File: src/rtl/pe_ctrl_pkg.sv
// Shared types and default sizing for the PE feed controller and its global buffer.
package pe_ctrl_pkg;

    localparam int DATA_W  = 32;
    localparam int ADDR_W  = 6;
    localparam int VEC_LEN = 16;
    localparam int TIMEOUT = 64;

    typedef enum logic [2:0] {
        ST_IDLE  = 3'd0,
        ST_LOAD  = 3'd1,
        ST_ISSUE = 3'd2,
        ST_WAIT  = 3'd3,
        ST_DONE  = 3'd4
    } state_t;

    function automatic logic is_busy(input state_t s);
        return (s == ST_LOAD) || (s == ST_ISSUE) || (s == ST_WAIT);
    endfunction

endpackage

File: src/rtl/pe_gbuf.sv
// Global buffer: 2**AW words, one synchronous write port and one asynchronous read port.
// Latency: writes land on the next edge, reads are combinational; no backpressure.
module pe_gbuf #(
    parameter int DATA_W = 32,
    parameter int AW     = 5
) (
    input  logic              aclk,
    input  logic              we,
    input  logic [AW-1:0]     waddr,
    input  logic [DATA_W-1:0] wdata,
    input  logic [AW-1:0]     raddr,
    output logic [DATA_W-1:0] rdata
);

    // No reset: contents must survive a controller reset.
    logic [DATA_W-1:0] mem [2**AW];

    always_ff @(posedge aclk) begin
        if (we) begin
            mem[waddr] <= wdata;
        end
    end

    assign rdata = mem[raddr];

endmodule

File: src/rtl/pe_feed_ctrl.sv
// Feeds one PE: loads VEC_LEN weights into its RAM, then issues operands one at a time.
// Latency: 16 load + (1 + wait) per element + 1 done; waits on pe_dvalid up to TIMEOUT cycles.
module pe_feed_ctrl #(
    parameter int DATA_W  = pe_ctrl_pkg::DATA_W,
    parameter int ADDR_W  = pe_ctrl_pkg::ADDR_W,
    parameter int VEC_LEN = pe_ctrl_pkg::VEC_LEN,
    parameter int TIMEOUT = pe_ctrl_pkg::TIMEOUT
) (
    input  logic                         aclk,
    input  logic                         aresetn,
    input  logic                         start,
    input  logic                         gb_we,
    input  logic [$clog2(2*VEC_LEN)-1:0] gb_addr,
    input  logic [DATA_W-1:0]            gb_din,
    output logic [DATA_W-1:0]            pe_din,
    output logic [DATA_W-1:0]            pe_ain,
    output logic [ADDR_W-1:0]            pe_addr,
    output logic                         pe_we,
    output logic                         pe_valid,
    input  logic                         pe_dvalid,
    input  logic [DATA_W-1:0]            pe_dout,
    output logic                         busy,
    output logic                         done,
    output logic                         err,
    output logic [DATA_W-1:0]            result
);

    import pe_ctrl_pkg::*;

    localparam int IDX_W = $clog2(VEC_LEN);
    localparam int GBW   = IDX_W + 1;
    localparam int CNT_W = $clog2(TIMEOUT);
    localparam logic [IDX_W-1:0] LAST_IDX = IDX_W'(VEC_LEN - 1);
    localparam logic [CNT_W-1:0] TO_LAST  = CNT_W'(TIMEOUT - 1);

    state_t             state_q, state_d;
    logic [IDX_W-1:0]   j_q, j_d, k_q, k_d;
    logic [CNT_W-1:0]   tcnt_q, tcnt_d;
    logic               hit_last, to_hit;
    logic               gb_wr;
    logic [GBW-1:0]     rd_addr;
    logic [DATA_W-1:0]  rd_dat, rd_fwd;

    logic [DATA_W-1:0]  pe_din_d, pe_ain_d, result_d;
    logic [ADDR_W-1:0]  pe_addr_d;
    logic               pe_we_d, pe_valid_d, busy_d, done_d, err_d;

    // Host writes are only accepted while no run is using the buffer.
    assign gb_wr = gb_we & ~busy;

    pe_gbuf #(
        .DATA_W (DATA_W),
        .AW     (GBW)
    ) u_gbuf (
        .aclk  (aclk),
        .we    (gb_wr),
        .waddr (gb_addr),
        .wdata (gb_din),
        .raddr (rd_addr),
        .rdata (rd_dat)
    );

    // Weights live in the lower half, the ain vector in the upper half.
    assign rd_addr = (state_d == ST_LOAD) ? {1'b0, j_d} : {1'b1, k_d};

    // A write landing on the same edge as the read must be seen by it.
    assign rd_fwd = (gb_wr && (gb_addr == rd_addr)) ? gb_din : rd_dat;

    assign hit_last = (state_q == ST_WAIT) &&  pe_dvalid && (k_q == LAST_IDX);
    assign to_hit   = (state_q == ST_WAIT) && !pe_dvalid && (tcnt_q == TO_LAST);

    always_ff @(posedge aclk or negedge aresetn) begin
        if (!aresetn) begin
            state_q <= ST_IDLE;
            j_q     <= '0;
            k_q     <= '0;
            tcnt_q  <= '0;
        end else begin
            state_q <= state_d;
            j_q     <= j_d;
            k_q     <= k_d;
            tcnt_q  <= tcnt_d;
        end
    end

    always_comb begin
        state_d = state_q;
        j_d     = j_q;
        k_d     = k_q;
        tcnt_d  = tcnt_q;
        case (state_q)
            ST_IDLE: begin
                if (start) begin
                    state_d = ST_LOAD;
                    j_d     = '0;
                end
            end
            ST_LOAD: begin
                if (j_q == LAST_IDX) begin
                    state_d = ST_ISSUE;
                    k_d     = '0;
                end else begin
                    j_d = j_q + 1'b1;
                end
            end
            ST_ISSUE: begin
                state_d = ST_WAIT;
                tcnt_d  = '0;
            end
            ST_WAIT: begin
                if (pe_dvalid) begin
                    if (k_q == LAST_IDX) begin
                        state_d = ST_DONE;
                    end else begin
                        state_d = ST_ISSUE;
                        k_d     = k_q + 1'b1;
                    end
                end else if (tcnt_q == TO_LAST) begin
                    state_d = ST_DONE;
                end else begin
                    tcnt_d = tcnt_q + 1'b1;
                end
            end
            ST_DONE: begin
                state_d = ST_IDLE;
            end
            default: begin
                state_d = ST_IDLE;
            end
        endcase
    end

    // Outputs are computed from the next state so the registered copies line up with it.
    always_comb begin
        pe_we_d    = (state_d == ST_LOAD);
        pe_valid_d = (state_d == ST_ISSUE);
        busy_d     = is_busy(state_d);
        done_d     = (state_d == ST_DONE);
        pe_addr_d  = pe_addr;
        pe_din_d   = pe_din;
        pe_ain_d   = pe_ain;
        err_d      = err;
        result_d   = result;
        case (state_d)
            ST_LOAD: begin
                pe_addr_d = ADDR_W'(j_d);
                pe_din_d  = rd_fwd;
            end
            ST_ISSUE: begin
                pe_addr_d = ADDR_W'(k_d);
                pe_ain_d  = rd_fwd;
            end
            default: begin
            end
        endcase
        if ((state_q == ST_IDLE) && start) begin
            err_d = 1'b0;
        end
        if (to_hit) begin
            err_d = 1'b1;
        end
        if (hit_last) begin
            result_d = pe_dout;
        end
    end

    always_ff @(posedge aclk or negedge aresetn) begin
        if (!aresetn) begin
            pe_din   <= '0;
            pe_ain   <= '0;
            pe_addr  <= '0;
            pe_we    <= 1'b0;
            pe_valid <= 1'b0;
            busy     <= 1'b0;
            done     <= 1'b0;
            err      <= 1'b0;
            result   <= '0;
        end else begin
            pe_din   <= pe_din_d;
            pe_ain   <= pe_ain_d;
            pe_addr  <= pe_addr_d;
            pe_we    <= pe_we_d;
            pe_valid <= pe_valid_d;
            busy     <= busy_d;
            done     <= done_d;
            err      <= err_d;
            result   <= result_d;
        end
    end

endmodule
File: config.mk
export PLATFORM = ihp-sg13g2
export DESIGN_NAME = pe_feed_ctrl
export DESIGN_NICKNAME = d
export VERILOG_FILES = /design/src/rtl/pe_ctrl_pkg.sv /design/src/rtl/pe_gbuf.sv /design/src/rtl/pe_feed_ctrl.sv
export SDC_FILE = /design/constraint.sdc
export NUM_CORES = 1
export LEC_CHECK = 0
export BUFFER_PORTS_ARGS = -buffer_cell sg13g2_buf_2
export CORE_UTILIZATION = 45
export CTS_CLUSTER_DIAMETER = 80
export DETAILED_ROUTE_END_ITERATION = 10
export HOLD_SLACK_MARGIN = 0.05
export PLACE_DENSITY = 0.71
export SLEW_MARGIN = 20
export SYNTH_ARGS = -nofsm -noshare
export SYNTH_HDL_FRONTEND = slang
export SYNTH_SLANG_ARGS = --single-unit
File: constraint.sdc
create_clock -name aclk -period 4.6 [get_ports aclk]
set_input_delay 0.23 -clock aclk [delete_from_list [all_inputs] [get_ports aclk]]
set_output_delay 0.23 -clock aclk [all_outputs]
set_load 0.01 [all_outputs]
File: ihp-sg13g2_excerpts/config.mk
# Excerpt of ihp-sg13g2/config.mk
# The design's config.mk overrides what is set with ?=.
export DONT_USE_CELLS += \
sg13g2_lgcp_1 \
sg13g2_sighold \
sg13g2_slgcp_1 \
sg13g2_dfrbp_2
export MIN_ROUTING_LAYER    ?= Metal2
export MAX_ROUTING_LAYER    ?= Metal5
File: ihp-sg13g2_excerpts/tech.lef
# Excerpt of ihp-sg13g2/lef/sg13g2_tech.lef
LAYER Metal2
  TYPE ROUTING ;
  DIRECTION VERTICAL ;
  PITCH 0.48 ;
  WIDTH 0.20 ;
END Metal2
LAYER Metal3
  TYPE ROUTING ;
  DIRECTION HORIZONTAL ;
  PITCH 0.42 ;
  WIDTH 0.20 ;
END Metal3
LAYER Metal4
  TYPE ROUTING ;
  DIRECTION VERTICAL ;
  PITCH 0.48 ;
  WIDTH 0.20 ;
END Metal4
LAYER Metal5
  TYPE ROUTING ;
  DIRECTION HORIZONTAL ;
  PITCH 0.42 ;
  WIDTH 0.20 ;
END Metal5
# Excerpt of ihp-sg13g2/lef/sg13g2_stdcell.lef
SITE CoreSite
  CLASS CORE ;
  SIZE 0.48 BY 3.78 ;
END CoreSite
File: ihp-sg13g2_excerpts/setRC.tcl
# Excerpt of ihp-sg13g2/setRC.tcl
# kohm/um and pF/um, for estimates until the routed wires are extracted.
set_layer_rc -layer Metal2 -resistance 2.53519E-03 -capacitance 1.69121E-04
set_layer_rc -layer Metal3 -resistance 1.54329E-03 -capacitance 1.82832E-04
set_layer_rc -layer Metal4 -resistance 6.31424E-04 -capacitance 1.66454E-04
set_layer_rc -layer Metal5 -resistance 6.84051E-04 -capacitance 8.57431E-05
set_wire_rc -signal -resistance 2.07259E-03 -capacitance 1.73072E-04
set_wire_rc -clock -resistance 2.48603E-03 -capacitance 1.44812E-04
File: ihp-sg13g2_excerpts/cells.lib
/* An excerpt, not the whole library; the values are those that the flow read. It holds, for a
   selection of cell families, the type with the most total area after synthesis (run 1). Some cells
   of the worst setup path after synthesis (run 1) are included. Some of that path's arcs have their
   delay table, with only the index points near the path's slews and loads. Where several tables fit
   an arc's edges, the slowest sets its delay; tables that set no delay on this path are left out.
   Further tables are examples, with their first few index points only. Other cells, attributes and
   tables are omitted. */
/* ihp-sg13g2/lib/sg13g2_stdcell_typ_1p20V_25C.lib */
library (sg13g2_stdcell_typ_1p20V_25C) {
  delay_model : table_lookup;
  capacitive_load_unit (1,pf);
  leakage_power_unit : "1pW";
  time_unit : "1ns";
  voltage_unit : "1V";
  nom_temperature : 25;
  nom_voltage : 1.2;
  operating_conditions (sg13g2_stdcell_typ_1p20V_25C) {
    process : 1;
    temperature : 25;
    voltage : 1.2;
  }
  lu_table_template (TIMING_DELAY_7x7ds1) {
    variable_1 : input_net_transition;
    variable_2 : total_output_net_capacitance;
  }
  power_lut_template (passive_POWER_7x1ds1) {
    variable_1 : input_transition_time;
  }
  cell (sg13g2_a22oi_1) {
    area : 10.8486;
    pin (Y) {
      direction : "output";
      function : "!((A1*A2)+(B1*B2))";
      timing () {
        related_pin : "B2";
        timing_sense : negative_unate;
        timing_type : combinational;
        when : "(A1 * !A2)";
        cell_fall (TIMING_DELAY_7x7ds1) {
          index_1 ("0.0966, 0.174, 0.3294");
          index_2 ("0.001, 0.0234");
          values ( \
            "0.0598503, 0.170419", \
            "0.0741788, 0.206527", \
            "0.0935818, 0.263053" \
          );
        }
      }
    }
    pin (A1) {
      direction : "input";
      capacitance : 0.00310361;
    }
    pin (A2) {
      direction : "input";
      capacitance : 0.00309569;
    }
    pin (B1) {
      direction : "input";
      capacitance : 0.00303787;
    }
    pin (B2) {
      direction : "input";
      capacitance : 0.00301539;
    }
  }
  cell (sg13g2_and2_1) {
    area : 9.072;
    pin (X) {
      direction : "output";
      function : "(A*B)";
      timing () {
        related_pin : "B";
        timing_sense : positive_unate;
        timing_type : combinational;
        cell_rise (TIMING_DELAY_7x7ds1) {
          index_1 ("0.0186, 0.0966, 0.174");
          index_2 ("0.001, 0.0234");
          values ( \
            "0.0708644, 0.139707", \
            "0.101782, 0.171414", \
            "0.12286, 0.19369" \
          );
        }
      }
    }
    pin (A) {
      direction : "input";
      capacitance : 0.00254256;
    }
    pin (B) {
      direction : "input";
      capacitance : 0.00253612;
    }
  }
  cell (sg13g2_buf_1) {
    area : 7.2576;
    cell_leakage_power : 110.317;
    pin (X) {
      direction : "output";
      function : "A";
    }
    pin (A) {
      direction : "input";
      capacitance : 0.00226339;
    }
  }
  cell (sg13g2_buf_16) {
    area : 45.36;
    pin (X) {
      direction : "output";
      function : "A";
      timing () {
        related_pin : "A";
        timing_sense : positive_unate;
        timing_type : combinational;
        cell_rise (TIMING_DELAY_7x7ds1) {
          index_1 ("0.0186, 0.0966, 0.174");
          index_2 ("0.001, 0.3744, 0.624");
          values ( \
            "0.0559696, 0.129942, 0.174003", \
            "0.09361, 0.168776, 0.212744", \
            "0.118026, 0.195208, 0.238981" \
          );
        }
      }
    }
    pin (A) {
      direction : "input";
      capacitance : 0.0170499;
    }
  }
  cell (sg13g2_dfrbpq_1) {
    area : 48.9888;
    cell_leakage_power : 510.516;
    pin (Q) {
      direction : "output";
      function : "IQ";
      timing () {
        related_pin : "CLK";
        timing_sense : non_unate;
        timing_type : rising_edge;
        cell_fall (TIMING_DELAY_7x7ds1) {
          index_1 ("0.0186, 0.0966");
          index_2 ("0.001, 0.0234");
          values ( \
            "0.154285, 0.209118", \
            "0.191894, 0.246853" \
          );
        }
      }
    }
    pin (CLK) {
      direction : "input";
      capacitance : 0.00276968;
      internal_power () {
        rise_power (passive_POWER_7x1ds1) {
          index_1 ("0.0186, 0.0966, 0.174");
          values ( \
            "0.0110468, 0.0106605, 0.0106869" \
          );
        }
      }
    }
    pin (D) {
      direction : "input";
      capacitance : 0.00141962;
    }
    pin (RESET_B) {
      direction : "input";
      capacitance : 0.00508666;
    }
    ff (IQ,IQN) {
      clear : "RESET_B'";
      clocked_on : "CLK";
      next_state : "D";
    }
  }
  cell (sg13g2_mux2_1) {
    area : 18.144;
    cell_leakage_power : 246.339;
    pin (X) {
      direction : "output";
      function : "(!S*A0)+(S*A1)";
    }
    pin (A0) {
      direction : "input";
      capacitance : 0.00278055;
    }
    pin (A1) {
      direction : "input";
      capacitance : 0.00288461;
    }
    pin (S) {
      direction : "input";
      capacitance : 0.00505031;
    }
  }
  cell (sg13g2_mux4_1) {
    area : 38.1024;
    pin (X) {
      direction : "output";
      function : "(A0*(!S0*!S1))+(A1*(S0*!S1))+(A2*(!S0*S1))+(A3*(S0*S1))";
      timing () {
        related_pin : "S0";
        timing_sense : negative_unate;
        timing_type : combinational;
        when : "(A2 * !A3 * S1)";
        cell_fall (TIMING_DELAY_7x7ds1) {
          index_1 ("0.0186, 0.0966, 0.174");
          index_2 ("0.001, 0.0234, 0.039");
          values ( \
            "0.194835, 0.275779, 0.316005", \
            "0.234428, 0.315231, 0.355565", \
            "0.259685, 0.3404, 0.380296" \
          );
        }
      }
    }
    pin (A0) {
      direction : "input";
      capacitance : 0.0027824;
    }
    pin (A1) {
      direction : "input";
      capacitance : 0.00275974;
    }
    pin (A2) {
      direction : "input";
      capacitance : 0.00278105;
    }
    pin (A3) {
      direction : "input";
      capacitance : 0.00284281;
    }
    pin (S0) {
      direction : "input";
      capacitance : 0.00824878;
    }
    pin (S1) {
      direction : "input";
      capacitance : 0.00501805;
    }
  }
  cell (sg13g2_nand3_1) {
    area : 9.072;
    cell_leakage_power : 87.1848;
    pin (Y) {
      direction : "output";
      function : "!(A*B*C)";
      timing () {
        related_pin : "B";
        timing_sense : negative_unate;
        timing_type : combinational;
        cell_fall (TIMING_DELAY_7x7ds1) {
          index_1 ("0.0186, 0.0966");
          index_2 ("0.001, 0.0234");
          values ( \
            "0.0533148, 0.188643", \
            "0.0793009, 0.223065" \
          );
        }
      }
    }
    pin (A) {
      direction : "input";
      capacitance : 0.00287977;
    }
    pin (B) {
      direction : "input";
      capacitance : 0.00300949;
    }
    pin (C) {
      direction : "input";
      capacitance : 0.00297917;
    }
  }
  cell (sg13g2_nor2_2) {
    area : 10.8864;
    pin (Y) {
      direction : "output";
      function : "!(A+B)";
      timing () {
        related_pin : "A";
        timing_sense : negative_unate;
        timing_type : combinational;
        cell_rise (TIMING_DELAY_7x7ds1) {
          index_1 ("0.0186, 0.0966");
          index_2 ("0.001, 0.0234");
          values ( \
            "0.0393946, 0.106203", \
            "0.0627281, 0.136898" \
          );
        }
      }
    }
    pin (A) {
      direction : "input";
      capacitance : 0.00580332;
    }
    pin (B) {
      direction : "input";
      capacitance : 0.00560432;
    }
  }
}
Word level (Yosys, flattened, before mapping). Memories as Yosys holds them, arrays and structs flattened. Cells that the tools add are included.

Memory bits (writable): 1024. Memories kept: 1. Register bits after elaboration: 124. Bits in read-only memories: 0. Logic and storage cells: 69. Bits in latches: 0. Bits of input ports: 74.

Memories: u_gbuf.mem (words 32, width 32, read ports 1, clocked after memory_dff 0, wr ports 1, line pe_gbuf.sv:16) `logic [DATA_W-1:0] mem [2**AW];`.

Reductions and logical operators: 14. Add/subtract/negate cells: 3. Divide/modulo/power cells: 0. Muxes and demuxes: 23. Multipliers: 0. Shift operators: 0. $lt $le $gt $ge: 0. Bitwise operators: 2. Eq/ne operators: 13.

Operator list (count): $mux 32 (1); $pmux 6 s2 (2); $mux 4 (5); $pmux 4 s2 (2); $mux 3 (5); $eq 3x2->1 const B (4); $mux 6 (2); $pmux 3 s4 (1); $add 4x1->4 const B (2); $eq 4x4->1 const B (2); $add 6x1->6 const B (1); $eq 3x1->1 const B (2); $eq 6x6->1 const B (1); $logic_and 1x1->1 (6); $reduce_bool 2->1 (3); $eq 5x5->1 (1); $mux 5 (1); $mux 1 (4); $ne 2x2->1 const B (2); $eq 3x3->1 const B (1); $logic_not 3->1 (1); $reduce_and 3->1 (1); $logic_or 1x1->1 (2); $and 1x1->1 (1); 2 further kinds (2).

Logic depth before layout (Yosys ltp). Gate-level depths: netlist (run 1).

Depth after elaboration: 9. Mapped depth: 20. Gate-level depth less buffers: 11.

By module. A second synthesis (run 1) with hierarchy kept.

Cell total of the unflattened synthesis: 3824. Area total of the unflattened synthesis: 99785.5 um2.

By module, submodules not included: pe_gbuf (sequential area each 50164.5 um2, times used 1, cells an instance 3420, area each 89957.1 um2); pe_feed_ctrl (sequential area each 5927.6 um2, times used 1, cells an instance 404, area each 9828.4 um2).

Worst setup path after synthesis (run 1). No wires, ideal clock.

Path type: register to register. From: reg state_q[1]. To: reg pe_ain[17]. Cell stages (with the launch flop): 18. Library setup time: 122 ps. Data required time: 4478 ps. Setup slack: 2641 ps. Arrival: 1837 ps. Path buffers: 8. Path through: dfrbpq_1 -> buf_8 -> nor2_2 -> buf_8 -> and2_1 -> buf_8 -> a21o_1 -> buf_8 -> nand3_1 -> buf_8 -> nand2_2 -> buf_8 -> buf_16 -> buf_8 -> mux4_1 -> a221oi_1 -> a22oi_1 -> mux2_1.

Longest elaborated chain between the ends: 8. Elaborated cells between the ends (all ways): 18. Classes of those cells: eq/ne: 6; mux: 9; reduce/logical: 2; memory: 1.

Ends and longest elaborated chain: start, declared (line pe_feed_ctrl.sv:36) `state_t state_q, state_d;`; start signal, assigned (line pe_feed_ctrl.sv:79) `state_q <= state_d;`; parallel branches: the longest is 8 deep, another holds $mem_v2 32x32; end signal, assigned (line pe_feed_ctrl.sv:180) `pe_ain <= pe_ain_d;`; end, declared (line pe_feed_ctrl.sv:16) `output logic [DATA_W-1:0] pe_ain,`.

Parallel ways; which one is timed is not known. A chain may end at the register's enable or synchronous reset.

Worst setup path in the final report (run 1).
From: reg state_q[0]. To: reg pe_din[10].

Longest elaborated chain between the ends: 8. Elaborated cells between the ends (all ways): 17. Classes of those cells: eq/ne: 5; mux: 9; reduce/logical: 2; memory: 1.

Ends and longest elaborated chain: parallel branches: the longest is 8 deep, another holds $mem_v2 32x32; end signal, assigned (line pe_feed_ctrl.sv:179) `pe_din <= pe_din_d;`; end, declared (line pe_feed_ctrl.sv:15) `output logic [DATA_W-1:0] pe_din,`.

Parallel ways; which one is timed is not known.

Cells and area after synthesis (run 1), for the excerpt's cell types.
Cells by type: dfrbpq_1 (count 1145, total area 56092.2 um2); mux2_1 (count 1119, total area 20303.1 um2); mux4_1 (count 167, total area 6363.1 um2); nand3_1 (count 278, total area 2522.0 um2); buf_1 (count 310, total area 2249.9 um2); a22oi_1 (count 72, total area 781.1 um2); and2_1 (count 40, total area 362.9 um2); buf_16 (count 5, total area 226.8 um2); nor2_2 (count 6, total area 65.3 um2); types not in the excerpt (33) (count 999, total area 10351.2 um2); all cells (count 4141, total area 99317.5 um2).

Cell delays on the worst setup path before layout (run 1). No wires, ideal clock.

Path type: register to register. Clock arrival at the launching flip-flop: 0.0000 ns.

Arcs: dfrbpq_1 (arc CLK->Q, edge in and out rise->fall, slew at the input 0.0000 ns, fanout 1, output load 0.0084 pF, arc delay 0.1635 ns, arrival at the output 0.1635 ns); buf_8 (arc A->X, edge in and out fall->fall, slew at the input 0.0358 ns, fanout 5, output load 0.0171 pF, arc delay 0.0769 ns, arrival at the output 0.2404 ns); nor2_2 (arc A->Y, edge in and out fall->rise, slew at the input 0.0226 ns, fanout 1, output load 0.0087 pF, arc delay 0.0637 ns, arrival at the output 0.3041 ns); buf_8 (arc A->X, edge in and out rise->rise, slew at the input 0.0630 ns, fanout 8, output load 0.0262 pF, arc delay 0.0873 ns, arrival at the output 0.3914 ns); and2_1 (arc B->X, edge in and out rise->rise, slew at the input 0.0285 ns, fanout 1, output load 0.0087 pF, arc delay 0.0985 ns, arrival at the output 0.4899 ns); buf_8 (arc A->X, edge in and out rise->rise, slew at the input 0.0491 ns, fanout 9, output load 0.0264 pF, arc delay 0.0807 ns, arrival at the output 0.5706 ns); a21o_1 (arc A1->X, edge in and out rise->rise, slew at the input 0.0280 ns, fanout 1, output load 0.0087 pF, arc delay 0.1094 ns, arrival at the output 0.6801 ns); buf_8 (arc A->X, edge in and out rise->rise, slew at the input 0.0504 ns, fanout 10, output load 0.0304 pF, arc delay 0.0828 ns, arrival at the output 0.7629 ns); nand3_1 (arc B->Y, edge in and out rise->fall, slew at the input 0.0299 ns, fanout 1, output load 0.0084 pF, arc delay 0.1023 ns, arrival at the output 0.8652 ns); buf_8 (arc A->X, edge in and out fall->fall, slew at the input 0.0940 ns, fanout 8, output load 0.0249 pF, arc delay 0.1075 ns, arrival at the output 0.9728 ns); nand2_2 (arc A->Y, edge in and out fall->rise, slew at the input 0.0274 ns, fanout 1, output load 0.0087 pF, arc delay 0.0341 ns, arrival at the output 1.0069 ns); buf_8 (arc A->X, edge in and out rise->rise, slew at the input 0.0320 ns, fanout 4, output load 0.0521 pF, arc delay 0.0824 ns, arrival at the output 1.0893 ns); buf_16 (arc A->X, edge in and out rise->rise, slew at the input 0.0396 ns, fanout 9, output load 0.0847 pF, arc delay 0.0827 ns, arrival at the output 1.1720 ns); buf_8 (arc A->X, edge in and out rise->rise, slew at the input 0.0356 ns, fanout 10, output load 0.0768 pF, arc delay 0.0939 ns, arrival at the output 1.2659 ns); mux4_1 (arc S0->X, edge in and out rise->fall, slew at the input 0.0516 ns, fanout 1, output load 0.0030 pF, arc delay 0.2186 ns, arrival at the output 1.4846 ns); a221oi_1 (arc A2->Y, edge in and out fall->rise, slew at the input 0.0384 ns, fanout 1, output load 0.0031 pF, arc delay 0.1449 ns, arrival at the output 1.6294 ns); a22oi_1 (arc B2->Y, edge in and out rise->fall, slew at the input 0.1101 ns, fanout 2, output load 0.0057 pF, arc delay 0.0863 ns, arrival at the output 1.7157 ns); mux2_1 (arc A1->X, edge in and out fall->fall, slew at the input 0.0749 ns, fanout 1, output load 0.0014 pF, arc delay 0.1213 ns, arrival at the output 1.8370 ns).

Arrival: 1.8370 ns. Data required time: 4.4779 ns. Setup slack: 2.6409 ns.

==> results of run 1 <==
-- area by class of cell --
type,instances,area [µm²],area share
flip-flops and latches,1145,56100,0.477
multi-input cells,2470,37700,0.321
clock buffers,210,9500,0.0809
tie cells,1026,7450,0.0634
repair buffers,786,6610,0.0562
inverters,28,178,0.00151
clock inverters,1,10.9,0.0000926
-- metrics by stage --
stage,area (µm²),utilization
2_1_floorplan,107000,-
3_3_place_gp,107000,0.490
3_5_place_dp,107000,0.490
4_1_cts,118000,0.538
5_1_grt,118000,0.538
6_report,118000,0.538
-- worst paths after layout --
kind,endpoint,cells past startpoint
max reg2reg,pe_din[10],12
max in group asynchronous,pe_ain[15],6
min in group asynchronous,pe_din[20],2
max,pe_din[10],12
min,u_gbuf.mem[26][22],2
min reg2reg,pe_din[23],2
-- state kept, by name, summed over array words and instances (netlist names) --
name	flops
err	1
pe_we	1
pe_ain	32
k_q	4
u_gbuf.mem	1024
pe_valid	1
state_q	2
result	32
busy	1
pe_din	32
pe_addr	4
j_q	4
tcnt_q	6
done	1
-- kinds of logic after synthesis --
| logic type | synth area share |
|---|---|
| flip-flops | 0.565 |
| other | 0.000146 |
| AO/OA/AOI/OAI | 0.0421 |
| AND/OR/NAND/NOR | 0.0684 |
| buffers and inverters | 0.0558 |
| multiplexers | 0.268 |
| XOR/XNOR | 0.000292 |
-- timing repair --
action	4_1_cts	5_1_grt
hold endpoints to repair	113	0
hold buffers	60	0
setup buffers	0	0
-- critical path: stages, from the launching register on --
cell and delay [ns]:
sg13g2_dfrbpq_1 0.26, sg13g2_buf_1 0.17, sg13g2_nand3b_1 0.27, sg13g2_o21ai_1 0.17, sg13g2_nand3_1 0.50, sg13g2_o21ai_1 0.75, sg13g2_buf_1 0.30, sg13g2_buf_1 0.29
sg13g2_mux4_1 0.19, sg13g2_a22oi_1 0.15, sg13g2_nand4_1 0.16, sg13g2_nor3_2 0.11, sg13g2_o21ai_1 0.09
-- synth_stat cells, types with 4 or more instances --
library cell     instances  share of area
sg13g2_o21ai_1         228          0.021
sg13g2_a221oi_1         30         0.0044
sg13g2_and2_1           40         0.0037
sg13g2_nor4_1           12         0.0013
sg13g2_mux4_1          167          0.064
sg13g2_and4_1           11         0.0016
sg13g2_nor2_2            6        0.00066
sg13g2_and3_1            5        0.00064
sg13g2_buf_2            57         0.0052
sg13g2_nand3_1         278          0.025
sg13g2_a21oi_1          72         0.0066
sg13g2_a22oi_1          72         0.0079
sg13g2_nor2_1          113         0.0083
sg13g2_nor3_2            4        0.00066
sg13g2_nor3_1           49         0.0045
sg13g2_or2_1            41         0.0037
sg13g2_dfrbpq_1       1145           0.56
sg13g2_mux2_1         1119           0.20
sg13g2_nand2_2           5        0.00055
sg13g2_buf_16            5         0.0023
sg13g2_inv_1            24         0.0013
sg13g2_nand2_1         124         0.0091
sg13g2_a21o_1           17         0.0022
sg13g2_nand4_1          40         0.0044
sg13g2_buf_4            61         0.0089
sg13g2_nand3b_1          6        0.00077
sg13g2_buf_8            63          0.015
sg13g2_nand2b_1         13         0.0012
sg13g2_buf_1           310          0.023
-- report_power, final --
part | total, W | switching, W | internal [W]
Combinational | 0.0122 | 0.00642 | 0.00577
Sequential | 0.0168 | 0.000708 | 0.0160
Clock | 0.00980 | 0.00317 | 0.00662
-- routing by layer --
| layer | vias to the layer above | track usage | part of all wire |
|---|---|---|---|
| Metal5 | - | 0.000291 | 0.0026 |
| Metal4 | 51 | 0.00390 | 0.037 |
| Metal3 | 1073 | 0.183 | 0.47 |
| Metal2 | 17800 | 0.251 | 0.49 |
| Metal1 | 18100 | - | - |
==> metrics list, run 1 <==
- Post-Place Worst Slack: 1.17 ns
- Final nets: 5,724
- In this run the most critical hold path is launched from gb_din[22].
* Inserted Clock Buffers: 193
- Total negative slack: 0 ns
- After filler insertion, the fill cell instance count of the layout stands at 11,000.
- In this run the critical register-to-register path is launched from state_q[0].
- The die is 505 µm wide.
- Worst skew pair latency: 0.42 ns
- Standby leakage power: 7140 nW
- The detailed router put a total of 108 mm of wire on Metal2.
* H-tree lvl count: 5
* Setup Viol. Count Final: 0
- In this run, placement finished with an instance count of 5,395.
* Total of buffers placed on input and output ports: 178
- The number of antenna violations at the first check in global routing is 1.
* Synth Instances: 4,141
* Post-layout instance count excluding filler cells: 5,666
* Setup slack of the worst register-to-register path: 1.07 ns
* Summed instance area of the synthesized netlist: 99,300 µm²
- The worst path in the final design needs a cycle of 3.53 ns, including I/O delays and setup.
* Routed wl Metal3: 102 mm
* Number of different library cells in the post-synthesis netlist: 42
* Largest net degree at the start of global routing: 17
- Of the cells placed in the final design, the portion with a size suffix greater than 1 is 0.0762.
- Antenna viol nets, final: 0
* Violations in the final reports: max-fanout violations
- The number of global-route vias before repair was 38,400.
- Dividing the detail-routed wire length by the instance count gives 38.8 µm.
* Hold Worst Slack: 0.148 ns
* Count of yosys warnings during synthesis: 1
- Detailed routing inserted a total of 37,000 vias.
- For this run, design rule violations remaining after detail routing come to 0.
* CTS Buffer Depth: 4
- Remaining Overflow, GRT: 0
- In this run the tightest slew margin relative to its limit is 0.407.
- For this block, the initial DRC count from the detailed router was 2,399.
- STA classifies the critical path startpoint as a register.
- After clock tree synthesis, the clock-pin slew on the worst setup and hold paths is 0.03 ns.
- Area growth from synthesis to layout: 18.3%
- Pins over their fanout limit: 1
- Clock tree from TritonCTS: built
- Post-DP HPWL: 163 mm
- Number of rows in the core area: 123
- Critical path peak fanout: 8
- Leaving out fill and tap cells, the most frequent cell in the layout is sg13g2_dfrbpq_1.
- Sequential-to-total area share from yosys stat: 0.565
- The tool flagged a number of max-cap violations equal to 0.
* Synthesized area divided by synthesized cell count: 24.0 µm²
- Number of optimization iterations in the first detailed-route pass: 5
- The worst path meets setup with 1.07 ns of slack.
* Post-DR vias/cell: 6.52
- CP Class: register to register
- The library cells used most frequently in the layout, excluding fill and tap cells, are sg13g2_dfrbpq_1, sg13g2_mux2_1, sg13g2_tiehi.
- In this run the worst setup path begins at state_q[0].
- Clock Skew: 0.0111 ns
* Die footprint: 255,000 µm²
- Run status: finished with violations
- The design received a total of 0 well taps at floorplan.
* Data required, critical path: 4.89 ns
* Endpoint type of the worst setup path: register
- In this run the power density over the cells is 330 nW/µm².
* VDD IR max: 0.00589 V
- The root buffer cell chosen for the clock tree is sg13g2_buf_16.
- I/O pin cnt: 181
* Setup repair after global routing missed its margin: false
* PnR Total Power: 0.0388 W
- CTS resizes: 0
* Global-route wire length before repair: 317 mm
- Post-route clock period utilization: 0.768
- In the global route stage, overall resource usage came out at 0.108.
- From bottom edge to top edge, the die measures 505 µm.
- Final count of pins violating max slew: 0
* Initial core utilization: 0.455
- The final layout contains routed wiring with a total length of 220 mm.
- Maximum clock frequency: 283 MHz
- Antenna fix cells: 0
* Placer congestion estimate: 0.527
* Data arrival at the endpoint of the critical path: 3.83 ns
- CTS saw 1,145 sinks.
- After synthesis the netlist holds a flip-flop and latch count of 1,145.
- At the pin with the least slew margin, the transition time is 1.49 ns.
- Floorplan core area: 218,000 µm²
* Detailed-routed wire length on Metal4: 8.13 mm
- Fin. Hold Viols: 0
- The min-delay analysis places its worst path in the category primary input to register.
- Among all flip-flop cells after synthesis, the most frequent one is sg13g2_dfrbpq_1.
Note: power is estimated with default switching activity, not from simulation.
==> run 2, diff against run 1 <==
--- a/config.mk
+++ b/config.mk
@@ -5,6 +5,7 @@
 export SDC_FILE = /design/constraint.sdc
 export NUM_CORES = 1
 export LEC_CHECK = 0
+export ABC_AREA = 1
 export BUFFER_PORTS_ARGS = -buffer_cell sg13g2_buf_2
 export CORE_UTILIZATION = 45
 export CTS_CLUSTER_DIAMETER = 80
==> constraint.sdc (replaced) <==
create_clock -name aclk -period 3.55 [get_ports aclk]
set_input_delay 0.1775 -clock aclk [delete_from_list [all_inputs] [get_ports aclk]]
set_output_delay 0.1775 -clock aclk [all_outputs]
set_load 0.01 [all_outputs]
==> run 2 against run 1 <==
Net effect: the run still ends with max-fanout violations unresolved; routed wire length up 14%; final cell count up 46%; sequential power rose by 35%; synthesized cell count is 57% higher; worst setup slack got worse by 0.62 ns; core utilization grew 0.15 points; clock power rose by 30%; global-route usage increased by 1.1 points; hold slack worse by 0.019 ns; die area increased by 3.2%; register-to-register slack got worse by 0.62 ns; critical endpoint is now pe_ain[27]; largest power group unchanged.
==> metrics list, run 2 <==
* DRT Metal2 WL: 118 mm (was 108 mm)
- The post-place instance area was 112,000 µm² (was 107,000 µm²).
- I/O pin cnt: 181 (unchanged)
- The share of synthesized area occupied by flip-flops and latches was 0.546 (was 0.565).
* CTS resizes: 0 (unchanged)
- Count of buffering cells on the critical path with inverters included: 8 (was 3)
* Share of cells above drive strength 1: 0.0701 (was 0.0762)
* Synth top area share: 0.546 (was 0.565)
- The total via count in the routed design came to 50,200 (was 37,000).
* R2R cell count: 21 (was 12)
- The cell at the root of the clock tree is sg13g2_buf_16 (unchanged).
- Worst-case headroom to the max-slew limit: 0.702 (was 0.407)
* Slew at the pin with the worst max-slew slack: 0.747 ns (was 1.49 ns)
* Setup repair after global routing missed its margin: false (unchanged)
- Count of yosys warnings during synthesis: 1 (unchanged)
- The power density relative to cell area was 455 nW/µm² (was 330 nW/µm²).
- The final critical-path share of the clock period came to 0.874 (was 0.768).
- The max-cap violation count was 0 (unchanged).
- The endpoint required time on the critical path was 3.85 ns (was 4.89 ns).
* Die footprint: 263,000 µm² (was 255,000 µm²)
- Violations in the final reports: max-fanout violations (unchanged)
* Critical path launch point type: register (unchanged)
* Final min period: 3.10 ns (was 3.53 ns)
- Pins over their fanout limit: 1 (unchanged)
- Cell types occupying the most area after synthesis: sg13g2_dfrbpq_1, sg13g2_nand2_1, sg13g2_o21ai_1 (was sg13g2_dfrbpq_1, sg13g2_mux2_1, sg13g2_mux4_1)
- H-tree lvl count: 5 (unchanged)
- Total negative slack: 0 ns (unchanged)
- Die Span X: 513 µm (was 505 µm)
* Per-cell routed wire length: 30.4 µm (was 38.8 µm)
- Data arrival at the endpoint of the critical path: 3.40 ns (was 3.83 ns)
- Tapcell count: 0 (unchanged)
* Final design utilization: 0.540 (was 0.538)
* Min-Delay Path Class: primary input to register (unchanged)
- The number of buffers inserted to repair setup after CTS came to 0 (unchanged).
- The final setup skew came to 0.0184 ns (was 0.0111 ns).
* Die height: 513 µm (was 505 µm)
- Area growth from synthesis to layout: 19.5% (was 18.3%)
* Clock slew seen by the registers of the worst setup and hold paths: 0.03 ns (about the same)
- Fillers: 12,600 (was 11,000)
- Total of buffers placed on input and output ports: 178 (unchanged)
* CP max stage delay: 0.23 ns (was 0.75 ns)
- Number of rows in the core area: 126 (was 123)
* Post-DR vias/cell: 6.08 (was 6.52)
- Most common cell after layout, fill and taps aside: sg13g2_nand2_1 (was sg13g2_dfrbpq_1)
* Setup Viol. Count Final: 0 (unchanged)
- Post-DP HPWL: 189 mm (was 163 mm)
* Critical path peak fanout: 8 (unchanged)
* Most frequently used cell type in the post-synthesis netlist: sg13g2_nand2_1 (was sg13g2_dfrbpq_1)
- Commonest cells after routing, fill and taps aside: sg13g2_nand2_1, sg13g2_dfrbpq_1, sg13g2_o21ai_1 (was sg13g2_dfrbpq_1, sg13g2_mux2_1, sg13g2_tiehi)
* Final nets: 8,313 (was 5,724)
- Cell accounting for the most synthesized area: sg13g2_dfrbpq_1 (unchanged)
- Number of optimization iterations in the first detailed-route pass: 6 (was 5)
* VDD IR max: 0.0286 V (was 0.00589 V)
- The DRC violation count after routing was 0 (unchanged).
* Summed instance area of the synthesized netlist: 103,000 µm² (was 99,300 µm²)
- The standard cell with the maximum stage delay on the critical path is sg13g2_buf_1 (was sg13g2_o21ai_1).
* Overall routed net length: 251 mm (was 220 mm)
- Maximum clock frequency: 322 MHz (was 283 MHz)
* Cell depth of the worst setup path: 21 (was 12)
* CTS Buffer Depth: 4 (unchanged)
* Flip-flop and latch count after synthesis: 1,145 (unchanged)
- Run status: finished with violations (unchanged)
* Detailed-routed wire length on Metal4: 13.9 mm (was 8.13 mm)
- Fin. Hold Viols: 0 (unchanged)
* Remaining Overflow, GRT: 0 (unchanged)
- The number of antenna violations at the first check in global routing is 1 (unchanged).
* Sequential cell area: 56,100 µm² (unchanged)
- GRT Resource Usage Total: 0.120 (was 0.108)
* Inserted Clock Buffers: 193 (unchanged)
* Largest net degree at the start of global routing: 17 (unchanged)
- Category of cells accounting for the largest share of critical-path delay: buffers and inverters (was compound AO/OA/AOI/OAI gates)
- Clock tree from TritonCTS: built (unchanged)
- Top flip-flop cell by instance count after synthesis: sg13g2_dfrbpq_1 (unchanged)
- The number of flip-flops in the largest register is 1,024 (unchanged).
- The final antenna diode count is 0 (unchanged).
- Final standard cell area without fillers: 123,000 µm² (was 118,000 µm²)
- Hold-fix buffers at CTS: 62 (was 60)
- Antenna viol nets, final: 0 (unchanged)
* Number of different library cells in the post-synthesis netlist: 31 (was 42)
- Synth Instances: 6,482 (was 4,141)
- CP Class: register to register (unchanged)
* Cell depth of the worst hold path: 5 (was 2)
- Endpoint type of the worst setup path: register (unchanged)
- The area inside the core boundary was 227,000 µm² (was 218,000 µm²).
- Worst skew pair latency: 0.43 ns (was 0.42 ns)
- The global-route wire length before repair is 370 mm (was 317 mm).
- The global placer's final weighted congestion was 0.533 (was 0.527).
* Final count of pins violating max slew: 0 (unchanged)
* Routed wl Metal3: 117 mm (was 102 mm)
- Hold Worst Slack: 0.129 ns (was 0.148 ns)
- Initial core utilization: 0.452 (was 0.455)
- Area used by multi-input combinational logic: 38,900 µm² (was 37,700 µm²)
- Leading post-synthesis cells by instance count: sg13g2_nand2_1, sg13g2_dfrbpq_1, sg13g2_o21ai_1 (was sg13g2_dfrbpq_1, sg13g2_mux2_1, sg13g2_buf_1)
* CTS sink count: 1,145 (unchanged)
- Iteration-0 DRC count of the detailed router: 3,241 (was 2,399)
* Worst path cell trace: nand2_2 > nor3_2 > o21ai_1 > buf_2 > nand2_1 > buf_1 > buf_2 > buf_1 > buf_1 > buf_1 > buf_1 > buf_1 > nand3_1 > nand3_1 > nand3_1 > nand3_1 > nand3_1 > nand3_1 > nand2_2 > nand2_2 > nand2_1 (was buf_1 > nand3b_1 > o21ai_1 > nand3_1 > o21ai_1 > buf_1 > buf_1 > mux4_1 > a22oi_1 > nand4_1 > nor3_2 > o21ai_1)
- Number of global-route vias before repair: 49,000 (was 38,400)
* Largest Register: u_gbuf.mem (unchanged)
- Synthesized area divided by synthesized cell count: 15.9 µm² (was 24.0 µm²)
- Standby leakage power: 7240 nW (was 7140 nW)
==> run 2: cell types whose count changed after synthesis, moves of 204 or more <==
cell             change
sg13g2_mux2_1     -1087
sg13g2_nand3_1     +761
sg13g2_inv_1       +204
sg13g2_nand2_1    +1332
sg13g2_o21ai_1     +872
sg13g2_nand2b_1    +424
==> run 2: cell type report <==
cell class | instances | area share
timing repair buffer | 1156 | 0.0775
sequential | 1145 | 0.457
clock inverter | 4 | 0.000222
tie | 1026 | 0.0606
clock buffer | 209 | 0.0772
multi-input combinational | 4478 | 0.317
inverter | 239 | 0.0109
==> run 2: worst paths after layout <==
kind,endpoint,slack [ns],startpoint
setup / recovery,pe_ain[27],0.45,j_q[0]
hold reg to reg,u_gbuf.mem[23][11],0.28,u_gbuf.mem[23][11]
hold / removal,pe_ain[30],0.13,gb_din[30]
max in group asynchronous,pe_ain[26],2.07,aresetn
min in group asynchronous,pe_din[22],0.54,aresetn
setup reg to reg,pe_ain[27],0.45,j_q[0]
==> run 2: worst reg2reg max path: stages (launching register included) <==
cell and delay, ns:
sg13g2_dfrbpq_1 0.21, sg13g2_nand2_2 0.09, sg13g2_nor3_2 0.11, sg13g2_o21ai_1 0.15, sg13g2_buf_2 0.16, sg13g2_nand2_1 0.13, sg13g2_buf_1 0.23, sg13g2_buf_2 0.16
sg13g2_buf_1 0.19, sg13g2_buf_1 0.19, sg13g2_buf_1 0.19, sg13g2_buf_1 0.20, sg13g2_buf_1 0.20, sg13g2_nand3_1 0.13, sg13g2_nand3_1 0.07, sg13g2_nand3_1 0.09
sg13g2_nand3_1 0.07, sg13g2_nand3_1 0.17, sg13g2_nand3_1 0.10, sg13g2_nand2_2 0.07, sg13g2_nand2_2 0.03, sg13g2_nand2_1 0.05
==> run 2: stage by stage <==
step / instances / setup WS (ns) / total power (W)
CTS: 8257 / 0.472 / 0.0555
finish: 8257 / 0.446 / 0.0558
detailed placement: 7982 / 0.533 / 0.0426
global placement: 7982 / 0.625 / 0.0422
floorplan: 7506 / 1.76 / 0.0373
global route: 8257 / 0.135 / 0.0586
==> run 2: power breakdown <==
part	total (W)	switching, W	internal, W
clock network	0.0127	0.00417	0.00856
logic	0.0205	0.0134	0.00705
registers	0.0226	0.00108	0.0215
==> run 2: cell families (layout without fill, tap and decap cells) <==
family,count (synthesis),after routing,share of synthesized area
AO/OA/AOI/OAI,1182,1182,0.104
AND/OR/NAND/NOR,3259,3259,0.268
multiplexers,32,32,0.00565
other,2,1026,0.000141
XOR/XNOR,5,5,0.000706
flip-flops,1145,1145,0.546
buffers and inverters,857,1608,0.0753
==> run 2: per-layer routing <==
metal | GRT usage | up-vias | part of all wire
Metal5 | 0.00132 | - | 0.0053
Metal2 | 0.273 | 23400 | 0.47
Metal3 | 0.204 | 1882 | 0.47
Metal4 | 0.00530 | 74 | 0.055
Metal1 | - | 24900 | -
==> run 3, diff against run 2 <==
--- a/config.mk
+++ b/config.mk
@@ -8,6 +8,7 @@
 export ABC_AREA = 1
 export BUFFER_PORTS_ARGS = -buffer_cell sg13g2_buf_2
 export CORE_UTILIZATION = 45
+export CTS_BUF_LIST = sg13g2_buf_8
 export CTS_CLUSTER_DIAMETER = 80
 export DETAILED_ROUTE_END_ITERATION = 10
 export HOLD_SLACK_MARGIN = 0.05
==> run 3 against run 2 <==
Net effect: the run still ends with max-fanout violations unresolved; clock skew decreased by 0.0027 ns; combinational power about the same; sequential share of layout area increased by 1.7 points; power decreased by 9.0%; clock power decreased by 39%; critical path type unchanged.
==> metrics list, run 3 (synthesized netlist as in run 2, its figures left out) <==
* Relative contribution of the clock network to total power: 0.153 (was 0.228)
* Final count of pins violating max slew: 0 (unchanged)
- The largest net degree at the start of global routing is 17 (unchanged).
* CP Class: register to register (unchanged)
* Final nets: 8,318 (was 8,313)
- Buffers inserted during post-CTS setup optimization: 0 (unchanged)
- The total number of placement rows came to 126 (unchanged).
- Antenna viol nets, final: 0 (unchanged)
* Initial antenna violation count: 1 (unchanged)
- Number of DRC violations after detailed routing: 0 (unchanged)
- Maximum clock frequency: 325 MHz (was 322 MHz)
- The max-cap violation count was 0 (unchanged).
- The relative slew slack was 0.707 (was 0.702).
* Remaining Overflow, GRT: 0 (unchanged)
- Post-DP HPWL: 189 mm (unchanged)
- The maximum ir drop on the vdd rail came to 0.0270 V (was 0.0286 V).
- Violations in the final reports: max-fanout violations (unchanged).
* Min-Delay Path Class: primary input to register (unchanged)
* Critical path launch point type: register (unchanged)
- The length of routed Metal4 wiring is 13.5 mm (was 13.9 mm).
* Post-DR vias/cell: 6.05 (was 6.08)
- The peak per-stage delay on the critical path was 0.22 ns (was 0.23 ns).
- Global-route wire length before repair: 366 mm (was 370 mm)
- Largest Register: u_gbuf.mem (unchanged)
- Net switching share of the total power: 0.353 (was 0.334)
- Placer congestion estimate: 0.533 (unchanged)
- The max-fanout violation count came to 1 (unchanged).
- Cell internal pwr: 0.0329 W (was 0.0372 W)
- Iteration-0 DRC count of the detailed router: 3,187 (was 3,241)
- The total negative slack for setup checks came to 0 ns (unchanged).
* CTS Buffer Depth: 4 (unchanged)
- Worst skew pair latency: 0.47 ns (was 0.43 ns)
- Most common cell after layout, fill and taps aside: sg13g2_nand2_1 (unchanged)
* Number of optimization iterations in the first detailed-route pass: 5 (was 6)
- The critical path's top delay family was buffers and inverters (unchanged).
* Initial core utilization: 0.452 (unchanged)
- Final design utilization: 0.520 (was 0.540)
- Share of cells above drive strength 1: 0.0701 (about the same)
- Power per Cell Area: 429 nW/µm² (was 455 nW/µm²)
- CTS sink count: 1,145 (unchanged)
- Via count: 50,000 (was 50,200)
* H-tree lvl count: 5 (unchanged)
- Standby leakage power: 7350 nW (was 7240 nW)
- Hold Worst Slack: 0.110 ns (was 0.129 ns)
- DRT Metal2 WL: 116 mm (was 118 mm)
- Total of buffers placed on input and output ports: 178 (unchanged)
- The total routing usage reported by global routing came to 0.118 (was 0.120).
- Net switching component of the power: 0.0179 W (was 0.0187 W)
- Setup repair after global routing missed its margin: false (unchanged).
- Clock Skew: 0.0157 ns (was 0.0184 ns)
- Critical path peak fanout: 8 (unchanged)
- Hold-fix buffers at CTS: 67 (was 62)
- Clock tree from TritonCTS: built (unchanged)
- Flip-flop count of the largest register after layout: 1,024 (unchanged)
- CTS resizes: 0 (unchanged)
* Die footprint: 263,000 µm² (unchanged)
- Setup Viol. Count Final: 0 (unchanged)
- Run status: finished with violations (unchanged).
- The total placed cells including tap cells came to 7,982 (unchanged).
- The standard cell with the maximum stage delay on the critical path is sg13g2_dfrbpq_1 (was sg13g2_buf_1).
- Count of buffering cells on the critical path with inverters included: 8 (unchanged)
- Post-layout instance count excluding filler cells: 8,263 (was 8,257)
* Overall routed net length: 249 mm (was 251 mm)
* I/O pin cnt: 181 (unchanged)
- The growth of design area from synthesis to finish came to 15.2% (was 19.5%).
- Fin. Hold Viols: 0 (unchanged)
- The proportion of power drawn by flip-flops and latches was 0.444 (was 0.405).
- The cell at the root of the clock tree was sg13g2_buf_8 (was sg13g2_buf_16).
* Floorplan core area: 227,000 µm² (unchanged)
- Clock slew seen by the registers of the worst setup and hold paths: 0.03 ns (about the same)
- Data arrival at the endpoint of the critical path: 3.42 ns (was 3.40 ns)
- The number of buffers created by CTS is 193 (unchanged).
* Number of global-route vias before repair: 48,900 (was 49,000)
- The transition time at the pin with the least slew margin is 0.735 ns (was 0.747 ns).
* Die height: 513 µm (unchanged)
- Commonest cells after routing, fill and taps aside: sg13g2_nand2_1, sg13g2_dfrbpq_1, sg13g2_o21ai_1 (unchanged).
- The number of tapcells is 0 (unchanged).
- Final min period: 3.07 ns (was 3.10 ns)
* Per-cell routed wire length: 30.1 µm (was 30.4 µm)
- The category of the worst setup path capture point was a register (unchanged).
- The Metal3 wire length came to 118 mm (was 117 mm).
- Data required, critical path: 3.90 ns (was 3.85 ns)
- The combinational share of power came to 0.402 (was 0.367).
* Worst path cell trace: nand2_2 > nor3_2 > o21ai_1 > buf_2 > nand2_1 > buf_1 > buf_2 > buf_1 > buf_1 > buf_1 > buf_1 > buf_1 > nand3_1 > nand3_1 > nand3_1 > nand3_1 > nand3_1 > nand3_1 > nand2_2 > nand2_2 > nand2_1 (unchanged)
* Post-route clock period utilization: 0.866 (was 0.874)
- Die Span X: 513 µm (unchanged)
==> run 3: worst reg2reg max path, stage by stage (launching register included) <==
cell and delay, ns:
sg13g2_dfrbpq_1 0.22, sg13g2_nand2_2 0.09, sg13g2_nor3_2 0.11, sg13g2_o21ai_1 0.15, sg13g2_buf_2 0.16, sg13g2_nand2_1 0.13
sg13g2_buf_1 0.22, sg13g2_buf_2 0.16, sg13g2_buf_1 0.19, sg13g2_buf_1 0.19, sg13g2_buf_1 0.19, sg13g2_buf_1 0.20
sg13g2_buf_1 0.20, sg13g2_nand3_1 0.12, sg13g2_nand3_1 0.06, sg13g2_nand3_1 0.08, sg13g2_nand3_1 0.07, sg13g2_nand3_1 0.17
sg13g2_nand3_1 0.10, sg13g2_nand2_2 0.07, sg13g2_nand2_2 0.03, sg13g2_nand2_1 0.05
==> run 3: final timing paths <==
check,startpoint,end,depth (start not counted),slack [ns]
min,gb_din[16],u_gbuf.mem[21][16],3,0.11
max,j_q[0],pe_din[27],21,0.48
max in group asynchronous,aresetn,pe_ain[29],6,2.14
min reg2reg,u_gbuf.mem[23][11],u_gbuf.mem[23][11],2,0.28
min in group asynchronous,aresetn,pe_ain[22],3,0.49
max reg2reg,j_q[0],pe_din[27],21,0.48
==> run 3: through the flow <==
step	instance area, µm²	setup slack, ns	total power, W
floorplan	110000	1.76	0.0373
global placement	112000	0.625	0.0422
detailed placement	112000	0.533	0.0426
CTS	118000	0.505	0.0504
global route	118000	0.173	0.0535
finish	118000	0.477	0.0508
==> run 3: power by group through the flow <==
stage                     clock [W]  sequential [W]  combinational, W
after global placement            0          0.0226            0.0196
after global routing        0.00826          0.0227            0.0225
after floorplan                   0          0.0224            0.0150
after detailed placement          0          0.0227            0.0199
final                       0.00780          0.0226            0.0204
after CTS                   0.00777          0.0225            0.0201
==> run 3: area by class of cell <==
type,count,area (µm²)
fill,13000,109000
sequential,1145,56100
multi-input combinational,4478,38900
timing repair buffer,1161,9590
tie,1026,7450
clock buffer,209,4930
inverter,239,1340
clock inverter,4,27.2
antenna,1,5.44
==> run 3: per-layer routing <==
layer | up-vias | share of wire | global-route usage
Metal5 | - | 0.0026 | 0.000270
Metal3 | 1677 | 0.48 | 0.205
Metal2 | 23300 | 0.47 | 0.267
Metal1 | 24900 | - | -
Metal4 | 55 | 0.054 | 0.00579
